===== src/rtl/madnes_bus_pkg.sv =====
// Shared types for the MCU register-write path feeding control_registers.
package madnes_bus_pkg;

    // Default widths matching the control_registers write port
    localparam int DEF_ADDR_W = 3;
    localparam int DEF_DATA_W = 8;

    // One buffered register write
    typedef struct packed {
        logic [DEF_ADDR_W-1:0] addr;
        logic [DEF_DATA_W-1:0] data;
    } reg_write_t;

    // Capture FSM: IDLE waits for a bus write to start, STROBE waits for it to end
    typedef enum logic {
        IDLE   = 1'b0,
        STROBE = 1'b1
    } cap_state_t;

endpackage


===== src/rtl/reg_write_fifo.sv =====
// Synchronous FIFO of packed {addr,data} register writes. A push while full is
// accepted only when a pop happens in the same cycle; otherwise it is ignored
// (the parent flags the drop). Pointers wrap naturally because DEPTH is a power of 2.
module reg_write_fifo
    import madnes_bus_pkg::*;
#(
    parameter int W     = DEF_ADDR_W + DEF_DATA_W,
    parameter int DEPTH = 8
) (
    input  logic                     clk,
    input  logic                     rst_n,
    input  logic                     push,
    input  logic                     pop,
    input  logic [W-1:0]             wdata,
    output logic [W-1:0]             rdata,
    output logic [$clog2(DEPTH):0]   count,
    output logic                     full,
    output logic                     empty
);
    localparam int PW = $clog2(DEPTH);

    logic [W-1:0]  mem_q [DEPTH];
    logic [PW-1:0] wr_ptr_q;
    logic [PW-1:0] rd_ptr_q;
    logic [PW:0]   count_q;
    logic [PW:0]   count_d;
    logic          do_push;

    assign full    = (count_q == (PW+1)'(DEPTH));
    assign empty   = (count_q == '0);
    assign do_push = push && (!full || pop);
    assign rdata   = mem_q[rd_ptr_q];
    assign count   = count_q;

    // Occupancy next-state: simultaneous push and pop leaves the count unchanged
    always_comb begin
        count_d = count_q;
        case ({do_push, pop})
            2'b10:   count_d = count_q + 1'b1;
            2'b01:   count_d = count_q - 1'b1;
            default: count_d = count_q;
        endcase
    end

    // Pointer and occupancy registers
    always_ff @(posedge clk or negedge rst_n) begin
        if (!rst_n) begin
            wr_ptr_q <= '0;
            rd_ptr_q <= '0;
            count_q  <= '0;
        end else begin
            if (do_push) wr_ptr_q <= wr_ptr_q + 1'b1;
            if (pop)     rd_ptr_q <= rd_ptr_q + 1'b1;
            count_q <= count_d;
        end
    end

    // Storage array, no reset needed since occupancy gates every read
    always_ff @(posedge clk) begin
        if (do_push) mem_q[wr_ptr_q] <= wdata;
    end

endmodule


===== src/rtl/mcu_write_bridge.sv =====
// Bridges asynchronous MCU bus writes into clk, buffers them, and replays them as
// single-cycle register write strobes only while commit_allow (vblank) is high.
// addr/data are sampled raw at push time; the bus guarantees they are stable then.
module mcu_write_bridge
    import madnes_bus_pkg::*;
#(
    parameter int ADDR_W      = DEF_ADDR_W,
    parameter int DATA_W      = DEF_DATA_W,
    parameter int FIFO_DEPTH  = 8,
    parameter int SYNC_STAGES = 2
) (
    input  logic                          clk,
    input  logic                          rst_n,
    input  logic                          ebi_cs_n,
    input  logic                          ebi_we_n,
    input  logic [ADDR_W-1:0]             ebi_addr,
    input  logic [DATA_W-1:0]             ebi_data,
    input  logic                          commit_allow,
    input  logic                          overflow_clr,
    output logic [ADDR_W-1:0]             write_addr,
    output logic [DATA_W-1:0]             write_data,
    output logic                          write_enable,
    output logic                          fifo_full,
    output logic [$clog2(FIFO_DEPTH):0]   fifo_count,
    output logic                          overflow
);
    localparam int W = ADDR_W + DATA_W;

    logic [SYNC_STAGES-1:0] cs_sync_q;
    logic [SYNC_STAGES-1:0] we_sync_q;
    logic                   cs_s;
    logic                   we_s;
    cap_state_t             state_q;
    logic                   push;
    logic                   pop;
    logic                   drop;
    logic                   fifo_empty;
    logic [W-1:0]           fifo_rdata;
    logic [ADDR_W-1:0]      write_addr_q;
    logic [DATA_W-1:0]      write_data_q;
    logic                   write_enable_q;
    logic                   overflow_q;

    // Synchronisers preset to 1 so reset looks like an idle bus
    always_ff @(posedge clk or negedge rst_n) begin
        if (!rst_n) begin
            cs_sync_q <= '1;
            we_sync_q <= '1;
        end else begin
            cs_sync_q <= {cs_sync_q[SYNC_STAGES-2:0], ebi_cs_n};
            we_sync_q <= {we_sync_q[SYNC_STAGES-2:0], ebi_we_n};
        end
    end

    assign cs_s = cs_sync_q[SYNC_STAGES-1];
    assign we_s = we_sync_q[SYNC_STAGES-1];

    // In STROBE both strobes were low, so we_s high means it just rose: a completed
    // write (including cs_s rising together). cs_s alone rising is an aborted cycle.
    assign push = (state_q == STROBE) && we_s;

    // Capture FSM
    always_ff @(posedge clk or negedge rst_n) begin
        if (!rst_n) begin
            state_q <= IDLE;
        end else begin
            case (state_q)
                IDLE:    if (!cs_s && !we_s) state_q <= STROBE;
                STROBE:  if (we_s || cs_s)   state_q <= IDLE;
                default: state_q <= IDLE;
            endcase
        end
    end

    assign pop  = commit_allow && !fifo_empty;
    assign drop = push && fifo_full && !pop;

    reg_write_fifo #(
        .W     (W),
        .DEPTH (FIFO_DEPTH)
    ) u_fifo (
        .clk   (clk),
        .rst_n (rst_n),
        .push  (push),
        .pop   (pop),
        .wdata ({ebi_addr, ebi_data}),
        .rdata (fifo_rdata),
        .count (fifo_count),
        .full  (fifo_full),
        .empty (fifo_empty)
    );

    // Drain register: one strobe per pop, address/data hold between strobes
    always_ff @(posedge clk or negedge rst_n) begin
        if (!rst_n) begin
            write_addr_q   <= '0;
            write_data_q   <= '0;
            write_enable_q <= 1'b0;
        end else begin
            write_enable_q <= pop;
            if (pop) {write_addr_q, write_data_q} <= fifo_rdata;
        end
    end

    // Sticky overflow; a drop in the same cycle as a clear wins
    always_ff @(posedge clk or negedge rst_n) begin
        if (!rst_n)            overflow_q <= 1'b0;
        else if (drop)         overflow_q <= 1'b1;
        else if (overflow_clr) overflow_q <= 1'b0;
    end

    assign write_addr   = write_addr_q;
    assign write_data   = write_data_q;
    assign write_enable = write_enable_q;
    assign overflow     = overflow_q;

endmodule

===== config.mk =====
export PLATFORM = asap7
export DESIGN_NAME = mcu_write_bridge
export DESIGN_NICKNAME = d
export VERILOG_FILES = /design/src/rtl/madnes_bus_pkg.sv /design/src/rtl/reg_write_fifo.sv /design/src/rtl/mcu_write_bridge.sv
export SDC_FILE = /design/constraint.sdc
export NUM_CORES = 1
export LEC_CHECK = 0
export ABC_AREA = 1
export BUFFER_PORTS_ARGS = -buffer_cell BUFx2_ASAP7_75t_R
export CAP_MARGIN = 20
export CORE_UTILIZATION = 46
export CORNER = BC
export CTS_CLUSTER_SIZE = 24
export DETAILED_ROUTE_END_ITERATION = 8
export PLACE_DENSITY = 0.76
export SLEW_MARGIN = 20
export SYNTH_ARGS = -nofsm -noshare
export SYNTH_HDL_FRONTEND = slang
export SYNTH_SLANG_ARGS = --single-unit
export TNS_END_PERCENT = 1

===== constraint.sdc =====
# times in ps, capacitances in fF
create_clock -name clk -period 440 [get_ports clk]
set_input_delay 110 -clock clk [delete_from_list [all_inputs] [get_ports clk]]
set_output_delay 110 -clock clk [all_outputs]
set_load 1 [all_outputs]

**Yosys cells after proc, flatten, opt, wreduce, memory -nomap -nowiden**

Memory sizes are Yosys's and may differ from the RTL's. A register that Yosys moved wholly into a read port is not among the register bits.
Cells that the tools add are included.

- Memories kept: 1
- Output and inout bits: 18
- Bits of input ports: 17
- Word-level logic and storage cells: 42
- Bits in writable memories: 88
- Flip-flop bits (word level): 17

- $add $sub $neg: 4
- Equal/unequal tests: 3
- Bitwise logic cells: 1
- Reduce and logical (&&, ||, !) cells: 17
- Multiplexer cells: 8

Memories:

| name | depth | bits a word | rd ports | clocked after memory_dff | wr ports | line | text |
|---|---|---|---|---|---|---|---|
| u_fifo.mem_q | 8 | 11 | 1 | 1 | 1 | reg_write_fifo.sv:22 | `logic [W-1:0] mem_q [DEPTH];` |

Operator list:

| cell | count |
|---|---|
| 4-bit one-hot mux with 2 select lines | 1 |
| 3-bit by 1-bit adder with 3-bit output, second input constant | 2 |
| 1-bit logical AND | 6 |
| 1-bit zero test | 6 |
| 1-bit 2-to-1 mux | 6 |
| 4-bit by 1-bit adder with 4-bit output, second input constant | 1 |
| 4-bit equality test, second input constant | 1 |
| 4-bit zero test | 1 |
| 2-bit nonzero test | 2 |
| 4-bit by 1-bit subtractor with 4-bit output, second input constant | 1 |
| 2-bit by 1-bit equality test with 1-bit output, second input constant | 1 |
| 2-bit equality test, second input constant | 1 |
| 1-bit logical OR | 2 |
| 1-bit one-hot mux with 2 select lines | 1 |
| 1-bit NOT | 1 |

**Depth between registers and ports, before layout**

Gate-level depths: netlist of run 1.

- Word-level depth: 7
- Mapped depth: 9
- Mapped depth without buffers: 8

**By module**

A second synthesis of run 1 with hierarchy kept.

- Cell total of the unflattened synthesis: 741
- Area total of the unflattened synthesis: 103.372 sq um

Modules (own cells, without submodules):

| module | cells an instance | sequential area each (sq um) | area each (sq um) | instances |
|---|---|---|---|---|
| reg_write_fifo | 660 | 29.452 | 91.256 | 1 |
| mcu_write_bridge | 81 | 6.823 | 12.116 | 1 |

**Least setup slack after synthesis of run 1**

OpenSTA, ideal clock, no wires.

- Kind: input -> register
- From: input commit_allow
- To: register u_fifo.count_q[2] (netlist: u_fifo.count[2])
- Required time: 424.7 ps
- Arrival: 229.1 ps
- Cell stages on the path: 7
- Library setup time: 15.3 ps
- Path buffers: 1
- Setup slack: 195.6 ps
- Path through: OAI21x1 > BUFx3 > NOR2x1 > FAx1 > XNOR2x2 > XOR2x2 > OAI21x1

- Cells in the longest elaborated chain, start to end: 5
- Elaborated cells between the ends (all ways): 7
- Classes of those cells: eq/ne: 2; mux: 1; reduce/logical: 4

Ends and longest elaborated chain:

| element | line | text |
|---|---|---|
| from (decl) | mcu_write_bridge.sv:18 | `input logic commit_allow,` |
| 1-bit logical AND * | mcu_write_bridge.sv:75 | `assign pop = commit_allow && !fifo_empty;` |
| 1-bit logical OR | reg_write_fifo.sv:31 | `assign do_push = push && (!full \|\| pop);` |
| 1-bit logical AND | reg_write_fifo.sv:31 |  |
| 2-bit by 1-bit equality test with 1-bit output / 2-bit equality test (equally long branches) | reg_write_fifo.sv:38 | `case ({do_push, pop})` |
| 4-bit one-hot mux with 2 select lines / 2-bit nonzero test (equally long branches) | - |  |
| to (signal assigned) | reg_write_fifo.sv:54 | `count_q <= count_d;` |
| to (decl) | reg_write_fifo.sv:25 | `logic [PW:0] count_q;` |

Every way passes the cells marked *; elsewhere a longest branch is shown, timed or not.
A chain may end at the register's enable or synchronous reset.

**Final worst setup path of run 1**

- From: register u_fifo.count_q[0] (netlist: u_fifo.count[0])
- To: output fifo_full

- Cells in the longest elaborated chain, start to end: 1

Ends and longest elaborated chain:

| element | line | text |
|---|---|---|
| 4-bit equality test | reg_write_fifo.sv:29 | `assign full = (count_q == (PW+1)'(DEPTH));` |
| to (decl) | mcu_write_bridge.sv:23 | `output logic fifo_full,` |

Every way passes these cells.

==> results of run 1 <==
-- layout make-up --
class                           instances  share of cell area
Clock buffer                           31              0.0570
Clock inverter                          1            0.000794
Inverter                              131              0.0629
Multi-Input combinational cell        345               0.409
Sequential cell                       116               0.395
Tap cell                               98              0.0311
Tie cell                               28              0.0133
Timing Repair Buffer                   38              0.0308
-- worst max-delay path by stage --
stage / startpoint / endpoint / slack (ps) / cells after the start
floorplan: commit_allow / u_fifo.count[2] / 196 / 7
global placement: commit_allow / u_fifo.count[2] / 143 / 7
detailed placement: commit_allow / u_fifo.count[2] / 139 / 7
CTS: u_fifo.count[0] / fifo_full / 159 / 3
global route: u_fifo.count[0] / u_fifo.count[2] / 150 / 7
finish: u_fifo.count[0] / fifo_full / 161 / 3
-- where the power goes --
part	internal, mW	total [mW]	switching [mW]
clock	0.317	0.474	0.157
combinational	0.387	0.893	0.506
sequential	0.709	0.806	0.0968
total	1.41	2.17	0.760
-- cells by family after synthesis --
family | after synthesis | synth area share
AOI/OAI and AO/OA | 193 | 0.267
xor gates and xnor gates | 10 | 0.0193
adders and majority gates | 1 | 0.00245
buffers and inverters | 162 | 0.113
DFF | 116 | 0.435
other | 1 | 0.000525
and+or+nand+nor | 141 | 0.162
-- worst max-delay path, delay by kind of cell, from the launching register on --
family | cells | cell delay (ps)
DFF | 1 | 61
and+or+nand+nor | 2 | 31
buffers and inverters | 1 | 16
-- flip-flops by register name, summed over array words and instances, names as in the netlist --
register and cells:
u_fifo.mem_q 88, write_addr 3, write_data 8, u_fifo.rd_ptr_q 3
write_enable 1, we_sync_q 2, u_fifo.count 4, u_fifo.wr_ptr_q 3
state_q 1, cs_sync_q 2, overflow 1
-- stage by stage --
step                      cells  cell area, um^2
final                       788             91.8
after global routing        788             91.8
after CTS                   788             91.8
after detailed placement    756             86.5
after global placement      756             86.5
after floorplan             651             84.5
-- layout by cell type, fill, tap and decap left out --
cell	n
AND2x2	3
AND2x4	2
AND3x1	5
AO21x1	15
AO221x1	11
AO32x1	1
AOI211x1	7
AOI21x1	3
BUFx10	16
BUFx12	2
BUFx2	39
BUFx3	4
BUFx4	2
BUFx4f	2
BUFx8	4
DFFASRHQNx1	28
DFFHQNx1	88
FAx1	1
INVx1	130
INVx3	1
INVx4	1
NAND2x1	102
NAND2x2	15
NOR2x1	10
NOR2x2	1
NOR3x1	2
OA21x2	41
OAI21x1	115
OR3x1	1
TIEHIx1	28
XNOR2x2	2
XOR2x2	8
-- routing by layer --
layer	vias up	track usage
M3	244	0.164
M5	0	0.0232
M4	38	0.0233
M7	-	0
M6	0	0
M2	2824	0.181
M1	2028	-
==> impl_metrics.yaml, run 1 <==
critical_path:
  cpPeakStageDelay_ps: 61
  crit_chain: "NAND2x2 > NOR2x2 > BUFx2"
  ff2ff_path_depth: 7
  critical_path_arrival_ps: 170
  startpoint_type: "flop"
  r2r-end: "u_fifo.count[2]"
  crit_fanout: 6
  r2r_start: "u_fifo.count[0]"
  regToRegSetupSlack_ps: 164
  worstPathRequired_ps: 330
  slowest_stage: "DFFASRHQNx1"
  worstSetupPathType: "flop to primary output"
  end_kind: "primary output"
timing:
  setup_violations: 0
  timing.final.crit_share: 0.635
  hold_violations: 0
  slew_viol_final: 0
  worst_slack_ps: 161
  timing.slew.headroom: 0.495
  setup_tns_ps: 0
  fin_skew_ps: 3.11
  rsz0062_at_grt: "false"
  fin_crit_ps: 279
  tightest_slew_ps: 162
  whs_ps: 30.3
  max_freq_ghz: 3.58
global_route:
  grt_start_max_net_pins: 29
  grt_pass1_vias: 4875
  overflow: 0
  grt_pass1_wl_um: 2420
  grt_usage: 0.0803
floorplan:
  coreArea_um2: 177
  die_area_um2: 239
  die_h_um: 15.5
  die_x_um: 15.5
  initial_utilization: 0.470
  ios: 35
  placementRows: 49
finish:
  layout-drive-gt1-share: 0.207
  nFillCells: 864
  fin_util: 0.518
  syn2layout_area_growth_pct: 10.2
  multi_input_area_um2: 37.5
  diodes: 0
  final_nets: 695
  regArea_um2: 36.3
detailed_routing:
  vias: 5134
  wl_m3_um: 748
  wire_per_inst_um: 1.90
  m2Wirelength_um: 599
  drt_first_pass_iters: 4
  ant_nets: 0
  highest_layer: "M5"
  wl_m4_um: 120
  drc_errors: 0
  vias_per_cell: 6.52
  drtIter0Drc: 145
  finalWirelength_um: 1500
power_and_ir_drop:
  peakVddDrop_mv: 4.93
  p_per_area_mw_per_mm2: 23700
  power_leakage_nw: 49.4
  power_mw: 2.17
cts:
  htree_levels: 4
  cts_buffers: 17
  clockBufferDepth: 2
  cts_setup_buffers: 0
  clk_pin_slew_ps: 10
  cts_tree: "done"
  cts_resized: 0
  root_buffer: "BUFx4"
  cts-hold-fix-buffers: 0
  clock_latency_ps: 61
  cts_sinks: 116
worst_hold_path:
  min_path_cells: 1
  hp-start: "we_sync_q[0]"
  min_to: "we_sync_q[1]"
  hp-class: "flop to flop"
synthesis:
  synth.yosys.warnings: 1
  yosysSeqAreaShare: 0.435
  synth_most_common_cell: "INVx1"
  ys.flop_type: "DFFHQNx1"
  synth_area_um2: 83.3
  synth.avg_cell_area_um2: 0.134
  netlist.area_leader.share: 0.308
  yosys-top-cells-count: "INVx1, OAI21x1, NAND2x1"
  synthArstFlopShare: 0.241
  synth_cells: 624
  synth_largest_area_cell: "DFFHQNx1"
  ys_ff_latch: 116
  synth.distinct_cells: 29
  synth.area.top_cells: "DFFHQNx1, OAI21x1, DFFASRHQNx1, NAND2x1, INVx1"
outcome:
  status: "finished clean"
placement:
  dp_slack_ps: 139
  gp_congestion: 0.540
  post-dp-hpwl_um: 996
  io_buffer_count: 34
flow_run:
  cap_violations: 0
Power figures use the tool's default switching activity.
==> run 2, diff against run 1 <==
--- a/config.mk
+++ b/config.mk
@@ -12,7 +12,7 @@
 export CORNER = BC
 export CTS_CLUSTER_SIZE = 24
 export DETAILED_ROUTE_END_ITERATION = 8
-export PLACE_DENSITY = 0.76
+export PLACE_DENSITY = 0.78
 export SLEW_MARGIN = 20
 export SYNTH_ARGS = -nofsm -noshare
 export SYNTH_HDL_FRONTEND = slang
==> constraint.sdc (replaced) <==
# times in ps, capacitances in fF
create_clock -name clk -period 250 [get_ports clk]
set_input_delay 62.5 -clock clk [delete_from_list [all_inputs] [get_ports clk]]
set_output_delay 62.5 -clock clk [all_outputs]
set_load 1 [all_outputs]
==> impl_metrics.yaml, run 2 (same netlist as run 1, synthesis figures left out) <==
critical_path:
  worstPathRequired_ps: 188
  r2r-end: "u_fifo.count[2]"
  end_kind: "primary output"
  cp-startpoint: "u_fifo.count[0]"
  cpPeakStageDelay_ps: 61
  critical_path_arrival_ps: 170
  worstSetupPathType: "flop to primary output"
  crit_fanout: 6
  startpoint_type: "flop"
  regToRegSetupSlack_ps: 22
  crit_chain: "NAND2x2 > NOR2x2 > BUFx2"
  slowest_stage: "DFFASRHQNx1"
  ff2ff_path_depth: 7
  r2r_start: "u_fifo.count[0]"
cts:
  cts-hold-fix-buffers: 1
  cts_resized: 0
  cts_buffers: 17
  cts_tree: "done"
  root_buffer: "BUFx4"
  htree_levels: 4
  cts_setup_buffers: 0
  clk_pin_slew_ps: 10
  clockBufferDepth: 2
  clock_latency_ps: 62
  cts_sinks: 116
floorplan:
  placementRows: 49
  die_area_um2: 239
  die_x_um: 15.5
  coreArea_um2: 177
  initial_utilization: 0.470
  ios: 35
  die_h_um: 15.5
worst_hold_path:
  hp-class: "input pin to flop"
  min_to: "cs_sync_q[0]"
  hp-start: "ebi_cs_n"
  min_path_cells: 2
power_and_ir_drop:
  power_mw: 3.81
  p_int_mw: 2.47
  netSwitchingPower_mw: 1.34
  comb_power_share: 0.429
  clockPowerShare: 0.210
  p_per_area_mw_per_mm2: 40600
  sw_frac_of_total: 0.352
  peakVddDrop_mv: 9.24
  seqPwrFrac: 0.361
  power_leakage_nw: 52.6
timing:
  fin_crit_ps: 232
  slew_viol_final: 0
  max_freq_ghz: 4.30
  rsz0062_at_grt: "false"
  hold_violations: 0
  timing.final.crit_share: 0.930
  fin_skew_ps: 4.24
  setup_tns_ps: 0
  worst_slack_ps: 17.5
  timing.slew.headroom: 0.682
  tightest_slew_ps: 102
  setup_violations: 0
flow_run:
  cap_violations: 0
detailed_routing:
  drt_first_pass_iters: 3
  finalWirelength_um: 1450
  vias_per_cell: 6.47
  vias: 5225
  drtIter0Drc: 69
  wire_per_inst_um: 1.80
  drc_errors: 0
  ant_nets: 0
finish:
  diodes: 0
  syn2layout_area_growth_pct: 12.5
  largest_reg_flops: 88
  fin_util: 0.529
  layout-drive-gt1-share: 0.228
  layout_common_cells: "INVx1, OAI21x1, NAND2x1"
  top_register: "u_fifo.mem_q"
  final_nets: 716
  final_common_cell: "INVx1"
  nFillCells: 860
  final_area_um2: 93.7
global_route:
  grt_pass1_vias: 4972
  overflow: 0
  grt_usage: 0.0783
  grt_start_max_net_pins: 29
  grt_pass1_wl_um: 2390
placement:
  io_buffer_count: 34
  post-dp-hpwl_um: 1020
  gp_congestion: 0.530
  place_area_um2: 88.6
  dp_slack_ps: 24.1
outcome:
  status: "finished clean"
[run 2: worst max-delay path, delay by kind of cell (launching register included)]
kind,cells,cell delay [ps]
buf+inv,1,16
simple gates,2,30
flops,1,61
[run 2: worst max path at each step]
stage	slack, ps	cells after the start	endpoint
floorplan	43	8	u_fifo.count[2]
global placement	34	7	u_fifo.count[2]
detailed placement	24	7	u_fifo.count[2]
CTS	16	3	fifo_full
global route	11	3	fifo_full
finish	18	3	fifo_full
[run 2: routing by layer]
metal	vias to the layer above	wire length, um	track usage
M1	2068	-	-
M6	0	0	0
M5	0	25	0.0190
M3	219	726	0.157
M7	-	0	0
M4	29	124	0.0272
M2	2909	577	0.179
[run 2: through the flow]
stage	hold slack [ps]	std cells
3_5_place_dp	32.1	775
3_3_place_gp	31.1	775
4_1_cts	0.785	806
2_1_floorplan	30.8	651
5_1_grt	10.2	807
6_report	13.5	807
[run 2: power by group through the flow]
stage / logic, mW / clock network (mW) / registers [mW]
after floorplan: 1.45 / 0 / 1.38
after global placement: 1.61 / 0 / 1.39
after detailed placement: 1.63 / 0 / 1.40
after CTS: 1.64 / 0.806 / 1.38
after global routing: 1.72 / 0.830 / 1.39
final: 1.63 / 0.800 / 1.37
[run 2: cell type report]
cell class | instances | area, um^2 | area share
Clock buffer | 28 | 4.83 | 0.0515
Clock inverter | 2 | 0.146 | 0.00156
Inverter | 131 | 5.77 | 0.0616
Multi-Input combinational cell | 345 | 37.5 | 0.401
Sequential cell | 116 | 36.3 | 0.387
Tap cell | 98 | 2.86 | 0.0305
Tie cell | 28 | 1.22 | 0.0131
Timing Repair Buffer | 59 | 5.04 | 0.0538
==> run 3, diff against run 2 <==
--- a/config.mk
+++ b/config.mk
@@ -12,7 +12,8 @@
 export CORNER = BC
 export CTS_CLUSTER_SIZE = 24
 export DETAILED_ROUTE_END_ITERATION = 8
-export PLACE_DENSITY = 0.78
+export PLACE_DENSITY = 0.76
+export SKIP_CTS_REPAIR_TIMING = 1
 export SLEW_MARGIN = 20
 export SYNTH_ARGS = -nofsm -noshare
 export SYNTH_HDL_FRONTEND = slang
==> constraint.sdc (replaced) <==
# times in ps, capacitances in fF
create_clock -name clk -period 283 [get_ports clk]
set_input_delay 70.75 -clock clk [delete_from_list [all_inputs] [get_ports clk]]
set_output_delay 70.75 -clock clk [all_outputs]
set_load 1 [all_outputs]
==> impl_metrics.yaml, run 3 (same netlist as run 1, synthesis figures left out) <==
power_and_ir_drop:
  clockPowerShare: 0.232
  sw_frac_of_total: 0.350
  seqPwrFrac: 0.355
  p_per_area_mw_per_mm2: 37400
  power_leakage_nw: 50.3
  comb_power_share: 0.413
  netSwitchingPower_mw: 1.21
  p_int_mw: 2.25
  peakVddDrop_mv: 9.86
timing:
  setup_tns_ps: 0
  fin_crit_ps: 241
  rsz0062_at_grt: "false"
  max_freq_ghz: 4.16
  worst_slack_ps: 42.4
  fin_skew_ps: 3.45
  tightest_slew_ps: 110
  timing.slew.headroom: 0.655
  setup_violations: 0
  slew_viol_final: 0
  timing.final.crit_share: 0.850
  hold_violations: 0
detailed_routing:
  drc_errors: 0
  drtIter0Drc: 126
  ant_nets: 0
  wire_per_inst_um: 1.92
  finalWirelength_um: 1530
  wl_m4_um: 114
  vias: 5199
  m2Wirelength_um: 619
  drt_first_pass_iters: 2
  wl_m3_um: 762
  vias_per_cell: 6.56
cts:
  htree_levels: 4
  cts_buffers: 17
  root_buffer: "BUFx4"
  cts_sinks: 116
  clockBufferDepth: 2
  cts_tree: "done"
  clk_pin_slew_ps: 10
  clock_latency_ps: 62
global_route:
  grt_usage: 0.0807
  grt_pass1_wl_um: 2440
  grt_pass1_vias: 4900
  grt_start_max_net_pins: 29
  overflow: 0
critical_path:
  worstPathRequired_ps: 212
  crit_fanout: 6
  critical_path_arrival_ps: 170
  end_kind: "primary output"
  startpoint_type: "flop"
  worstSetupPathType: "flop to primary output"
floorplan:
  die_h_um: 15.5
  coreArea_um2: 177
  die_x_um: 15.5
  placementRows: 49
  initial_utilization: 0.470
  die_area_um2: 239
  ios: 35
finish:
  diodes: 0
  layout-drive-gt1-share: 0.213
  final_area_um2: 92.7
  largest_reg_flops: 88
  fin_util: 0.523
  final_common_cell: "INVx1"
  top_register: "u_fifo.mem_q"
  final_nets: 700
  layout_common_cells: "INVx1, OAI21x1, NAND2x1"
  syn2layout_area_growth_pct: 11.3
worst_hold_path:
  hp-class: "input pin to flop"
placement:
  dp_slack_ps: 50.7
  io_buffer_count: 34
  post-dp-hpwl_um: 1040
  place_area_um2: 86.9
  gp_congestion: 0.530
flow_run:
  cap_violations: 0
outcome:
  status: "finished clean"
[run 3: changes by cell type in the layout (fill, tap and decap cells not counted), sizes merged]
cell,change
BUF,-16
INV,+2
[run 3: layer usage]
metal	up-vias	track usage	share of wire
M7	-	0	0
M6	0	0	0
M5	0	0.0215	0.019
M4	29	0.0248	0.075
M3	232	0.160	0.50
M2	2900	0.188	0.41
M1	2038	-	-
[run 3: layout make-up]
| class | instances | area, um^2 |
|---|---|---|
| fillers | 859 | 84.4 |
| inverters | 131 | 5.77 |
| clock buffers | 28 | 5.47 |
| well taps | 98 | 2.86 |
| tie cells | 28 | 1.22 |
| multi-input cells | 345 | 37.5 |
| flip-flops and latches | 116 | 36.3 |
| repair buffers | 43 | 3.27 |
| clock inverters | 4 | 0.321 |
[run 3: final timing paths]
kind | to | cells past startpoint | slack, ps | start
setup reg to reg | u_fifo.rd_ptr_q[2] | 4 | 47 | u_fifo.rd_ptr_q[1]
hold reg to reg | cs_sync_q[1] | 1 | 30 | cs_sync_q[0]
hold / removal | we_sync_q[0] | 1 | 9 | ebi_we_n
setup / recovery | fifo_full | 3 | 42 | u_fifo.count[0]
max in group asynchronous | we_sync_q[1] | 1 | 212 | rst_n
min in group asynchronous | write_addr[1] | 1 | 27 | rst_n
[run 3: power by group through the flow]
stage / Clock, mW / Combinational [mW] / Sequential [mW]
global route: 0.833 / 1.50 / 1.24
global placement: 0 / 1.40 / 1.24
detailed placement: 0 / 1.42 / 1.25
finish: 0.805 / 1.43 / 1.23
CTS: 0.810 / 1.43 / 1.23
floorplan: 0 / 1.28 / 1.22
[run 3: worst max-delay path: stages, from the launching register on]
cell and delay, ps:
DFFASRHQNx1 62, NAND2x2 20, NOR2x2 11, BUFx2 16
[run 3: metrics by stage]
step	hold slack [ps]	cells	power [mW]
final	8.82	793	3.46
after global routing	5.25	793	3.58
after CTS	5.80	793	3.47
after detailed placement	32.8	761	2.67
after global placement	32.0	761	2.64
after floorplan	30.8	651	2.50
